<file path="config.mk">
export PLATFORM = ihp-sg13g2
export DESIGN_NAME = alarma_recuperacion_flat
export DESIGN_NICKNAME = d
export VERILOG_FILES = /design/src/rtl/alarma_recuperacion_if.sv /design/src/rtl/alarma_recuperacion.sv /design/src/flat_wrapper.sv
export SDC_FILE = /design/constraint.sdc
export NUM_CORES = 1
export LEC_CHECK = 0
export ABC_AREA = 1
export BUFFER_PORTS_ARGS = -buffer_cell sg13g2_buf_2
export CAP_MARGIN = 10
export CORE_MARGIN = 22
export CORE_UTILIZATION = 30
export DETAILED_ROUTE_END_ITERATION = 12
export SYNTH_ARGS = -nofsm -noshare
export SYNTH_HDL_FRONTEND = slang
export SYNTH_SLANG_ARGS = --single-unit
</file>
<file path="constraint.sdc">
create_clock -name clk -period 2 [get_ports clk]
set_input_delay 0.2 -clock clk [delete_from_list [all_inputs] [get_ports clk]]
set_output_delay 0.2 -clock clk [all_outputs]
set_load 0.01 [all_outputs]
</file>
<file path="src/rtl/alarma_recuperacion_if.sv">
// Signal bundle between the alarm supervisor and whoever drives its flags.
// The supervisor uses the slave view; the stimulus/consumer side uses master.
interface alarma_recuperacion_if;
    logic       persistencia;
    logic       fuera_rango;
    logic       ack;
    logic       alarma;
    logic [1:0] estado;
    logic [2:0] contador_rec;
    logic [7:0] num_alarmas;

    modport master (
        output persistencia,
        output fuera_rango,
        output ack,
        input  alarma,
        input  estado,
        input  contador_rec,
        input  num_alarmas
    );

    modport slave (
        input  persistencia,
        input  fuera_rango,
        input  ack,
        output alarma,
        output estado,
        output contador_rec,
        output num_alarmas
    );
endinterface

</file>
<file path="src/rtl/alarma_recuperacion.sv">
// Alarm supervisor: raises on persistent out-of-range, clears after M in-range cycles.
// Optional macro ALARMA_ACK_EN adds an operator-acknowledge wait before returning to NORMAL.
module alarma_recuperacion #(
    parameter int unsigned M = 4
) (
    input  logic                  clk,
    input  logic                  arst_n,
    alarma_recuperacion_if.slave  bus
);

    typedef enum logic [1:0] {
        NORMAL      = 2'd0,
        ALARMA      = 2'd1,
        RECUPERANDO = 2'd2,
        ESPERA_ACK  = 2'd3
    } estado_t;

    localparam logic [3:0] M_LIM = 4'(M);

    estado_t    r_estado;
    estado_t    w_estado_sig;
    logic [2:0] r_cnt;
    logic [2:0] w_cnt_sig;
    logic [7:0] r_num;
    logic [7:0] w_num_sig;
    logic       r_alarma;
    logic [3:0] w_cnt_inc;
    logic       w_fin_rec;

    // ">=" rather than "==" lets M=1 exit on the first in-range cycle after entering recovery
    assign w_cnt_inc = {1'b0, r_cnt} + 4'd1;
    assign w_fin_rec = (w_cnt_inc >= M_LIM);

    always_comb begin
        w_estado_sig = r_estado;
        w_cnt_sig    = 3'd0;
        w_num_sig    = r_num;
        case (r_estado)
            NORMAL: begin
                if (bus.persistencia) begin
                    w_estado_sig = ALARMA;
                    if (r_num != 8'hFF) w_num_sig = r_num + 8'd1;
                end
            end
            ALARMA: begin
                if (!bus.fuera_rango) begin
                    w_estado_sig = RECUPERANDO;
                    w_cnt_sig    = 3'd1;
                end
            end
            RECUPERANDO: begin
                if (bus.fuera_rango) begin
                    w_estado_sig = ALARMA;
                end else if (w_fin_rec) begin
`ifdef ALARMA_ACK_EN
                    w_estado_sig = ESPERA_ACK;
`else
                    w_estado_sig = NORMAL;
`endif
                end else begin
                    w_cnt_sig = w_cnt_inc[2:0];
                end
            end
            ESPERA_ACK: begin
                // A fresh excursion outranks an acknowledge arriving in the same cycle
                if (bus.fuera_rango)  w_estado_sig = ALARMA;
                else if (bus.ack)     w_estado_sig = NORMAL;
            end
        endcase
    end

    always_ff @(posedge clk) begin
        if (!arst_n) begin
            r_estado <= NORMAL;
            r_cnt    <= 3'd0;
            r_num    <= 8'd0;
            r_alarma <= 1'b0;
        end else begin
            r_estado <= w_estado_sig;
            r_cnt    <= w_cnt_sig;
            r_num    <= w_num_sig;
            r_alarma <= (w_estado_sig != NORMAL);
        end
    end

    assign bus.alarma       = r_alarma;
    assign bus.estado       = r_estado;
    assign bus.contador_rec = r_cnt;
    assign bus.num_alarmas  = r_num;

endmodule

</file>
<file path="src/flat_wrapper.sv">
// flat-port wrapper written by rule: the top's interface ports become plain ports
module alarma_recuperacion_flat 
#(
    parameter int unsigned M = 4
)
  (clk, arst_n, bus_persistencia, bus_fuera_rango, bus_ack, bus_alarma, bus_estado, bus_contador_rec, bus_num_alarmas);
  alarma_recuperacion_if bus_i ();
  input  logic clk;
  input  logic arst_n;
  input wire logic [$bits(bus_i.persistencia)-1:0] bus_persistencia;
  input wire logic [$bits(bus_i.fuera_rango)-1:0] bus_fuera_rango;
  input wire logic [$bits(bus_i.ack)-1:0] bus_ack;
  output wire logic [$bits(bus_i.alarma)-1:0] bus_alarma;
  output wire logic [$bits(bus_i.estado)-1:0] bus_estado;
  output wire logic [$bits(bus_i.contador_rec)-1:0] bus_contador_rec;
  output wire logic [$bits(bus_i.num_alarmas)-1:0] bus_num_alarmas;
  assign bus_i.persistencia = bus_persistencia;
  assign bus_i.fuera_rango = bus_fuera_rango;
  assign bus_i.ack = bus_ack;
  assign bus_alarma = bus_i.alarma;
  assign bus_estado = bus_i.estado;
  assign bus_contador_rec = bus_i.contador_rec;
  assign bus_num_alarmas = bus_i.num_alarmas;
  alarma_recuperacion #(.M(M)) u_core (.clk(clk), .arst_n(arst_n), .bus(bus_i));
endmodule
</file>
==> metrics.md, run 1 <==
| Metric | Value |
|---|---|
| Status | `completed` |
| Initial antenna violation count | `0` |
| DR vias | `622` |
| Sw frac | `18.2%` |
| Sequential share of the synthesized area | `51.7%` |
| Post-route DRC | `0` |
| Fmax | `0.850 GHz` |
| Via-per-instance ratio | `5.23` |
| R2r setup slk | `0.82 ns` |
| Cell Area, Placed | `1470 um2` |
| Area grow syn2layout | `22.2%` |
| FF-to-FF path depth | `6` |
| Top Ports | `19` |
| Non-filler instance count after layout | `119` |
| Fin nets | `125` |
| Pin count of the biggest net entering global routing | `8` |
| Worst IR drop on VDD | `2.33 mV` |
| Setup Buffers After CTS | `0` |
| RSZ-0062 raised after global routing | `false` |
| Starting Density | `31.9%` |
| Cell area after synthesis | `1230 um2` |
| WL final | `2490 um` |
| Clk pwr share | `17.4%` |
| Remaining antenna violation count | `0` |
| Share of layout cells above drive strength 1 | `19.3%` |
| Max_slew headroom | `87.9%` |
| IO Port Bufs | `17` |
| Post-cts sizing count | `0` |
| Max Root-Sink Buffers | `2` |
| Clk root buf | `buf_2` |
| Final HPWL DP | `2060 um` |
| Filler instances | `257` |
| Die area | `11700 um2` |
| Site row count | `16` |
| Worst setup SP type | `flop` |
| Routed len/inst | `21.0 um` |
| CP Class | `flop to flop` |
| Clock Skew | `0.000451 ns` |
| P_sw | `0.0912 mW` |
| Core ar. | `3860 um2` |
| Gate power share | `9.3%` |
| GRT overflow | `0` |
| Max-fanout violation count | `0` |
| Worst hold endpoint | `u_core.bus.num_alarmas[1]` |
| CTS tree | `built` |
| Distinct cells, synth | `16` |
| Sequential share of power | `73.3%` |
| Type of element capturing the critical path | `flop` |
| Clock Pin Slew Worst Setup and Hold Paths | `0.08 ns` |
| Hold Startpoint | `arst_n` |
| DIE HEIGHT | `108 um` |
| Total internal power | `0.409 mW` |
| Clk sink count | `13` |
| Vias in the first global route | `657` |
| Final hold viol count | `0` |
| Hold WS | `0.193 ns` |
| DP Cell Count | `115` |
| Avg Inst Size Synth | `14.3 um2` |
| Max-Cap Viols | `0` |
| Tap cells | `0` |
| GRT Util Overall | `3.22%` |
| Setup WS pre-CTS | `0.876 ns` |
| # hold bufs at CTS | `0` |
| Post-route clock period utilization | `58.8%` |
| Final worst slack | `0.824 ns` |
| PwrDens | `332 nW/um2` |
| Synthesis-stage register bit count | `13` |
| Routability cong. | `0.501` |
| Global-route wire length before repair | `4120 um` |
| Final Slew Violations | `0` |
| Worst-Margin Slew | `0.303 ns` |
| Min Tclk post-route | `1.18 ns` |
| DR iter-0 viols | `41` |
| Worst Path Required | `2.05 ns` |
| Die Wd | `108 um` |
| Antenna Cells | `0` |
| Final core utilization | `39.0%` |
| WP data arrival | `1.23 ns` |
| Crit path max fanout | `7` |
| Final setup violating endpoints | `0` |
| Detailed Routing Iterations Pass 1 | `4` |
| Hold WC Path Type | `input pin to flop` |
| Hold Crit Depth | `3` |
| Ys Warns | `1` |
| TNS Setup | `0 ns` |
| Synthesized instance count | `86` |
| Cts bufs inserted | `3` |
| H-tree depth | `1` |
| Worst R2R End | `u_core.bus.num_alarmas[3]` |
| Total power | `0.500 mW` |
| Leakage power figure | `150 nW` |
| Worst reg2reg path startpoint | `u_core.bus.num_alarmas[0]` |
| Worst-Skew Late Latency | `0.18 ns` |
| Design Area, Final | `1510 um2` |
==> flip-flops by register name (all words and copies together), names as in the netlist <==
name / flops
u_core.bus.num_alarmas: 8
u_core.bus.alarma: 1
u_core.bus.estado: 2
u_core.bus.contador_rec: 2
==> metal layers <==
metal	vias up	track usage [%]	routed length (um)	part of all wire (%)
Metal5	-	0	0	0
Metal2	272	8.73	1480	59
Metal1	337	-	-	-
Metal4	0	0.121	50	2.0
Metal3	13	4.61	968	39
==> cells in the mapped netlist, drive strengths merged <==
master,count,area (um2)
inv,14,76.2
nand2,14,109
dfrbpq,13,637
a21oi,11,99.8
nor2,10,72.6
nor3,8,79.8
nand3,6,54.4
xnor2,3,43.5
o21ai,2,18.1
buf,1,7.26
nand4,1,10.9
or2,1,9.07
tiehi,1,7.26
tielo,1,7.26
==> final cells by class <==
class	instances	area [um2]	share of cell area, %
clock buffers	3	27.2	1.81
repair buffers	18	161	10.7
inverters	14	76.2	5.06
tie cells	14	102	6.75
flip-flops and latches	13	637	42.3
clock inverters	1	5.44	0.361
multi-input cells	56	497	33.0
==> power by group through the flow <==
stage	Clock (mW)	Combinational, mW	Sequential (mW)
6_report	0.0871	0.0467	0.367
5_1_grt	0.104	0.0542	0.365
3_5_place_dp	0	0.0467	0.374
3_3_place_gp	0	0.0458	0.374
2_1_floorplan	0	0.0260	0.376
4_1_cts	0.0923	0.0470	0.366
==> cell families (layout without fill, tap and decap cells) <==
| logic type | count (synthesis) | count (layout) | synth area share [%] |
|---|---|---|---|
| compound gates | 13 | 13 | 9.57 |
| xor+xnor | 3 | 3 | 3.53 |
| buf+inv | 15 | 36 | 6.77 |
| flops | 13 | 13 | 51.7 |
| other cells | 2 | 14 | 1.18 |
| simple gates | 40 | 40 | 27.2 |
==> placed cells by master, fill, tap and decap left out <==
cell type	instances
nor3_2	1
tiehi	13
nand4_1	1
xnor2_1	3
buf_2	20
nand2_2	2
nor2_1	10
tielo	1
nand3_1	6
or2_1	1
a21oi_1	11
buf_1	1
inv_1	15
nor3_1	7
dfrbpq_1	13
o21ai_1	2
nand2_1	12
==> worst max-delay path, cell delays in order (launching register included) <==
cell	delay, ns
dfrbpq_1	0.25
nand2_2	0.09
nor3_2	0.12
nand4_1	0.29
nand2_2	0.15
nand2_1	0.07
a21oi_1	0.08
==> worst max path at each step <==
stage                              startpoint                   endpoint  slack, ns
floorplan           u_core.bus.num_alarmas[0]  u_core.bus.num_alarmas[0]       1.04
global placement    u_core.bus.num_alarmas[0]  u_core.bus.num_alarmas[4]       0.98
detailed placement  u_core.bus.num_alarmas[0]  u_core.bus.num_alarmas[0]       0.88
CTS                 u_core.bus.num_alarmas[0]  u_core.bus.num_alarmas[4]       0.85
global route        u_core.bus.num_alarmas[0]  u_core.bus.num_alarmas[0]       0.65
finish              u_core.bus.num_alarmas[0]  u_core.bus.num_alarmas[3]       0.82
(Power assumes the default switching activity.)
==> run 2, diff against run 1 <==
--- a/config.mk
+++ b/config.mk
@@ -5,7 +5,7 @@
 export SDC_FILE = /design/constraint.sdc
 export NUM_CORES = 1
 export LEC_CHECK = 0
-export ABC_AREA = 1
+export ABC_AREA = 0
 export BUFFER_PORTS_ARGS = -buffer_cell sg13g2_buf_2
 export CAP_MARGIN = 10
 export CORE_MARGIN = 22
==> constraint.sdc (replaced) <==
create_clock -name clk -period 1.1 [get_ports clk]
set_input_delay 0.11 -clock clk [delete_from_list [all_inputs] [get_ports clk]]
set_output_delay 0.11 -clock clk [all_outputs]
set_load 0.01 [all_outputs]
==> metrics.md, run 2 <==
| Metric | Value |
|---|---|
| Crit-path max cell delay | `0.24 ns` |
| Synthesized instance count | `72` |
| Max Root-Sink Buffers | `2` |
| Status | `completed` |
| Final Slew Violations | `0` |
| Avg Inst Size Synth | `16.5 um2` |
| Antenna Cells | `0` |
| Type of element capturing the critical path | `flop` |
| Leading cell types by count after synthesis | `dfrbpq_1 (13), a21oi_1 (8), inv_1 (6), nor2_1 (6)` |
| # hold bufs at CTS | `0` |
| IO Port Bufs | `17` |
| CP most frequent cell | `and4_1` |
| GRT Util Overall | `2.81%` |
| DIE HEIGHT | `107 um` |
| Worst IR drop on VDD | `3.92 mV` |
| DR iter-0 viols | `39` |
| Hold WC Path Type | `input pin to flop` |
| Fmax | `0.991 GHz` |
| Fin nets | `110` |
| Share of layout cells above drive strength 1 | `20.2%` |
| Synthesis-stage register bit count | `13` |
| Sequential share of power | `75.6%` |
| WL final | `2130 um` |
| Distinct cells, synth | `23` |
| Total internal power | `0.738 mW` |
| Clk pwr share | `17.2%` |
| Crit-path cells | `and4_1 -> and4_2 -> and4_1 -> nor3_1` |
| Routed Metal2 length | `1170 um` |
| CTS tree | `built` |
| Setup WS pre-CTS | `0.110 ns` |
| H-tree depth | `1` |
| Site row count | `16` |
| Metal3 wire len | `936 um` |
| PwrDens | `603 nW/um2` |
| Post-cts sizing count | `0` |
| DR vias | `555` |
| Max-fanout violation count | `0` |
| Clock Skew | `0.00340 ns` |
| Gate power share | `7.2%` |
| Clk root buf | `buf_2` |
| Largest cells by area after synthesis | `dfrbpq_1 (54%), a21oi_1 (6.1%), and4_1 (3.7%)` |
| Clk sink count | `13` |
| Worst-Margin Slew | `0.182 ns` |
| Ys flop type | `dfrbpq_1` |
| Synth top area share | `53.6%` |
| Final setup violating endpoints | `0` |
| Cell Area, Placed | `1420 um2` |
| Worst Path Required | `1.16 ns` |
| RSZ-0062 raised after global routing | `false` |
| Max-Cap Viols | `0` |
| Starting Density | `31.5%` |
| Top Ports | `19` |
| Vias in the first global route | `562` |
| Cell area after synthesis | `1190 um2` |
| Min Tclk post-route | `1.01 ns` |
| Remaining antenna violation count | `0` |
| GRT overflow | `0` |
| Worst-Skew Late Latency | `0.17 ns` |
| Cts bufs inserted | `3` |
| Post-route clock period utilization | `91.8%` |
| Max reg flops | `8` |
| TNS Setup | `0 ns` |
| Global-route wire length before repair | `3340 um` |
| Final worst slack | `0.0904 ns` |
| Die Wd | `107 um` |
| Worst setup SP type | `flop` |
| Detailed Routing Iterations Pass 1 | `4` |
| Pin count of the biggest net entering global routing | `9` |
| Final hold viol count | `0` |
| Initial antenna violation count | `0` |
| Sw frac | `15.9%` |
| Synth area leader | `dfrbpq_1` |
| WP data arrival | `1.07 ns` |
| Tap cells | `0` |
| Commonest cells after routing, fill and taps aside | `buf_2 (20), dfrbpq_1 (13), tiehi (13)` |
| Die area | `11400 um2` |
| Max_slew headroom | `92.7%` |
| Post-route DRC | `0` |
| Area grow syn2layout | `22.4%` |
| Routability cong. | `0.502` |
| Leakage power figure | `148 nW` |
| Core ar. | `3770 um2` |
| Top-count cell post-synth | `dfrbpq_1` |
| Crit-path slowest cell | `dfrbpq_1` |
| Design Area, Final | `1460 um2` |
| Leading cell type in the layout, fill and taps excluded | `buf_2` |
| Metal4 wire len | `23 um` |
| Clock Pin Slew Worst Setup and Hold Paths | `0.07 ns` |
| P_sw | `0.139 mW` |
| Final HPWL DP | `1770 um` |
| Ys Warns | `1` |
| Routed len/inst | `20.5 um` |
| Sequential share of the synthesized area | `53.6%` |
| Crit path max fanout | `5` |
| Via-per-instance ratio | `5.34` |
| Setup Buffers After CTS | `0` |
| CP Class | `flop to flop` |
==> run 2: layer usage <==
| metal | global-route usage [%] | up-vias | part of all wire, % |
|---|---|---|---|
| Metal5 | 0 | - | 0 |
| Metal3 | 4.21 | 6 | 44 |
| Metal2 | 7.49 | 241 | 55 |
| Metal4 | 0 | 0 | 1.1 |
| Metal1 | - | 308 | - |
==> run 2: power groups by stage <==
stage	clock (mW)	combinational, mW	sequential [mW]
2_1_floorplan	0	0.0328	0.678
3_3_place_gp	0	0.0620	0.676
3_5_place_dp	0	0.0628	0.676
4_1_cts	0.164	0.0632	0.661
5_1_grt	0.175	0.0705	0.663
6_report	0.150	0.0633	0.663
==> run 2: worst paths after layout <==
kind	to	slack, ns	cells after the start	start
hold / removal	u_core.bus.num_alarmas[0]	0.12	3	arst_n
hold reg to reg	u_core.bus.num_alarmas[1]	0.33	1	u_core.bus.num_alarmas[1]
setup / recovery	u_core.bus.num_alarmas[6]	0.09	4	u_core.bus.num_alarmas[0]
setup reg to reg	u_core.bus.num_alarmas[6]	0.09	4	u_core.bus.num_alarmas[0]
==> run 2: final cells by class <==
cell class | instances | area, um2
clock buffer | 3 | 27.2
tie | 14 | 102
multi-input combinational | 50 | 497
inverter | 6 | 32.7
clock inverter | 1 | 5.44
timing repair buffer | 17 | 154
fill | 251 | 2320
sequential | 13 | 637
==> run 2: cells by family (layout without fill, tap and decap cells) <==
family | after synthesis | in the layout | synth area share, %
DFF | 13 | 13 | 53.6
AOI/OAI and AO/OA | 14 | 14 | 11.4
muxes | 1 | 1 | 1.53
xor gates and xnor gates | 1 | 1 | 1.22
buffers and inverters | 7 | 27 | 3.36
and+or+nand+nor | 34 | 34 | 27.6
other | 2 | 14 | 1.22
==> run 2: through the flow <==
stage               instances  total power, mW  hold WS, ns  util (%)
finish                    104            0.877        0.121      38.6
global placement          100            0.738        0.301      37.7
global route              104            0.908        0.104      38.6
floorplan                  84            0.711        0.197         -
CTS                       104            0.889        0.108      38.6
detailed placement        100            0.739        0.299      37.7
==> run 2: critical path, delay by kind of cell, from the launching register on <==
kind,cells,cell delay [ns]
and+or+nand+nor,4,0.66
DFF,1,0.24
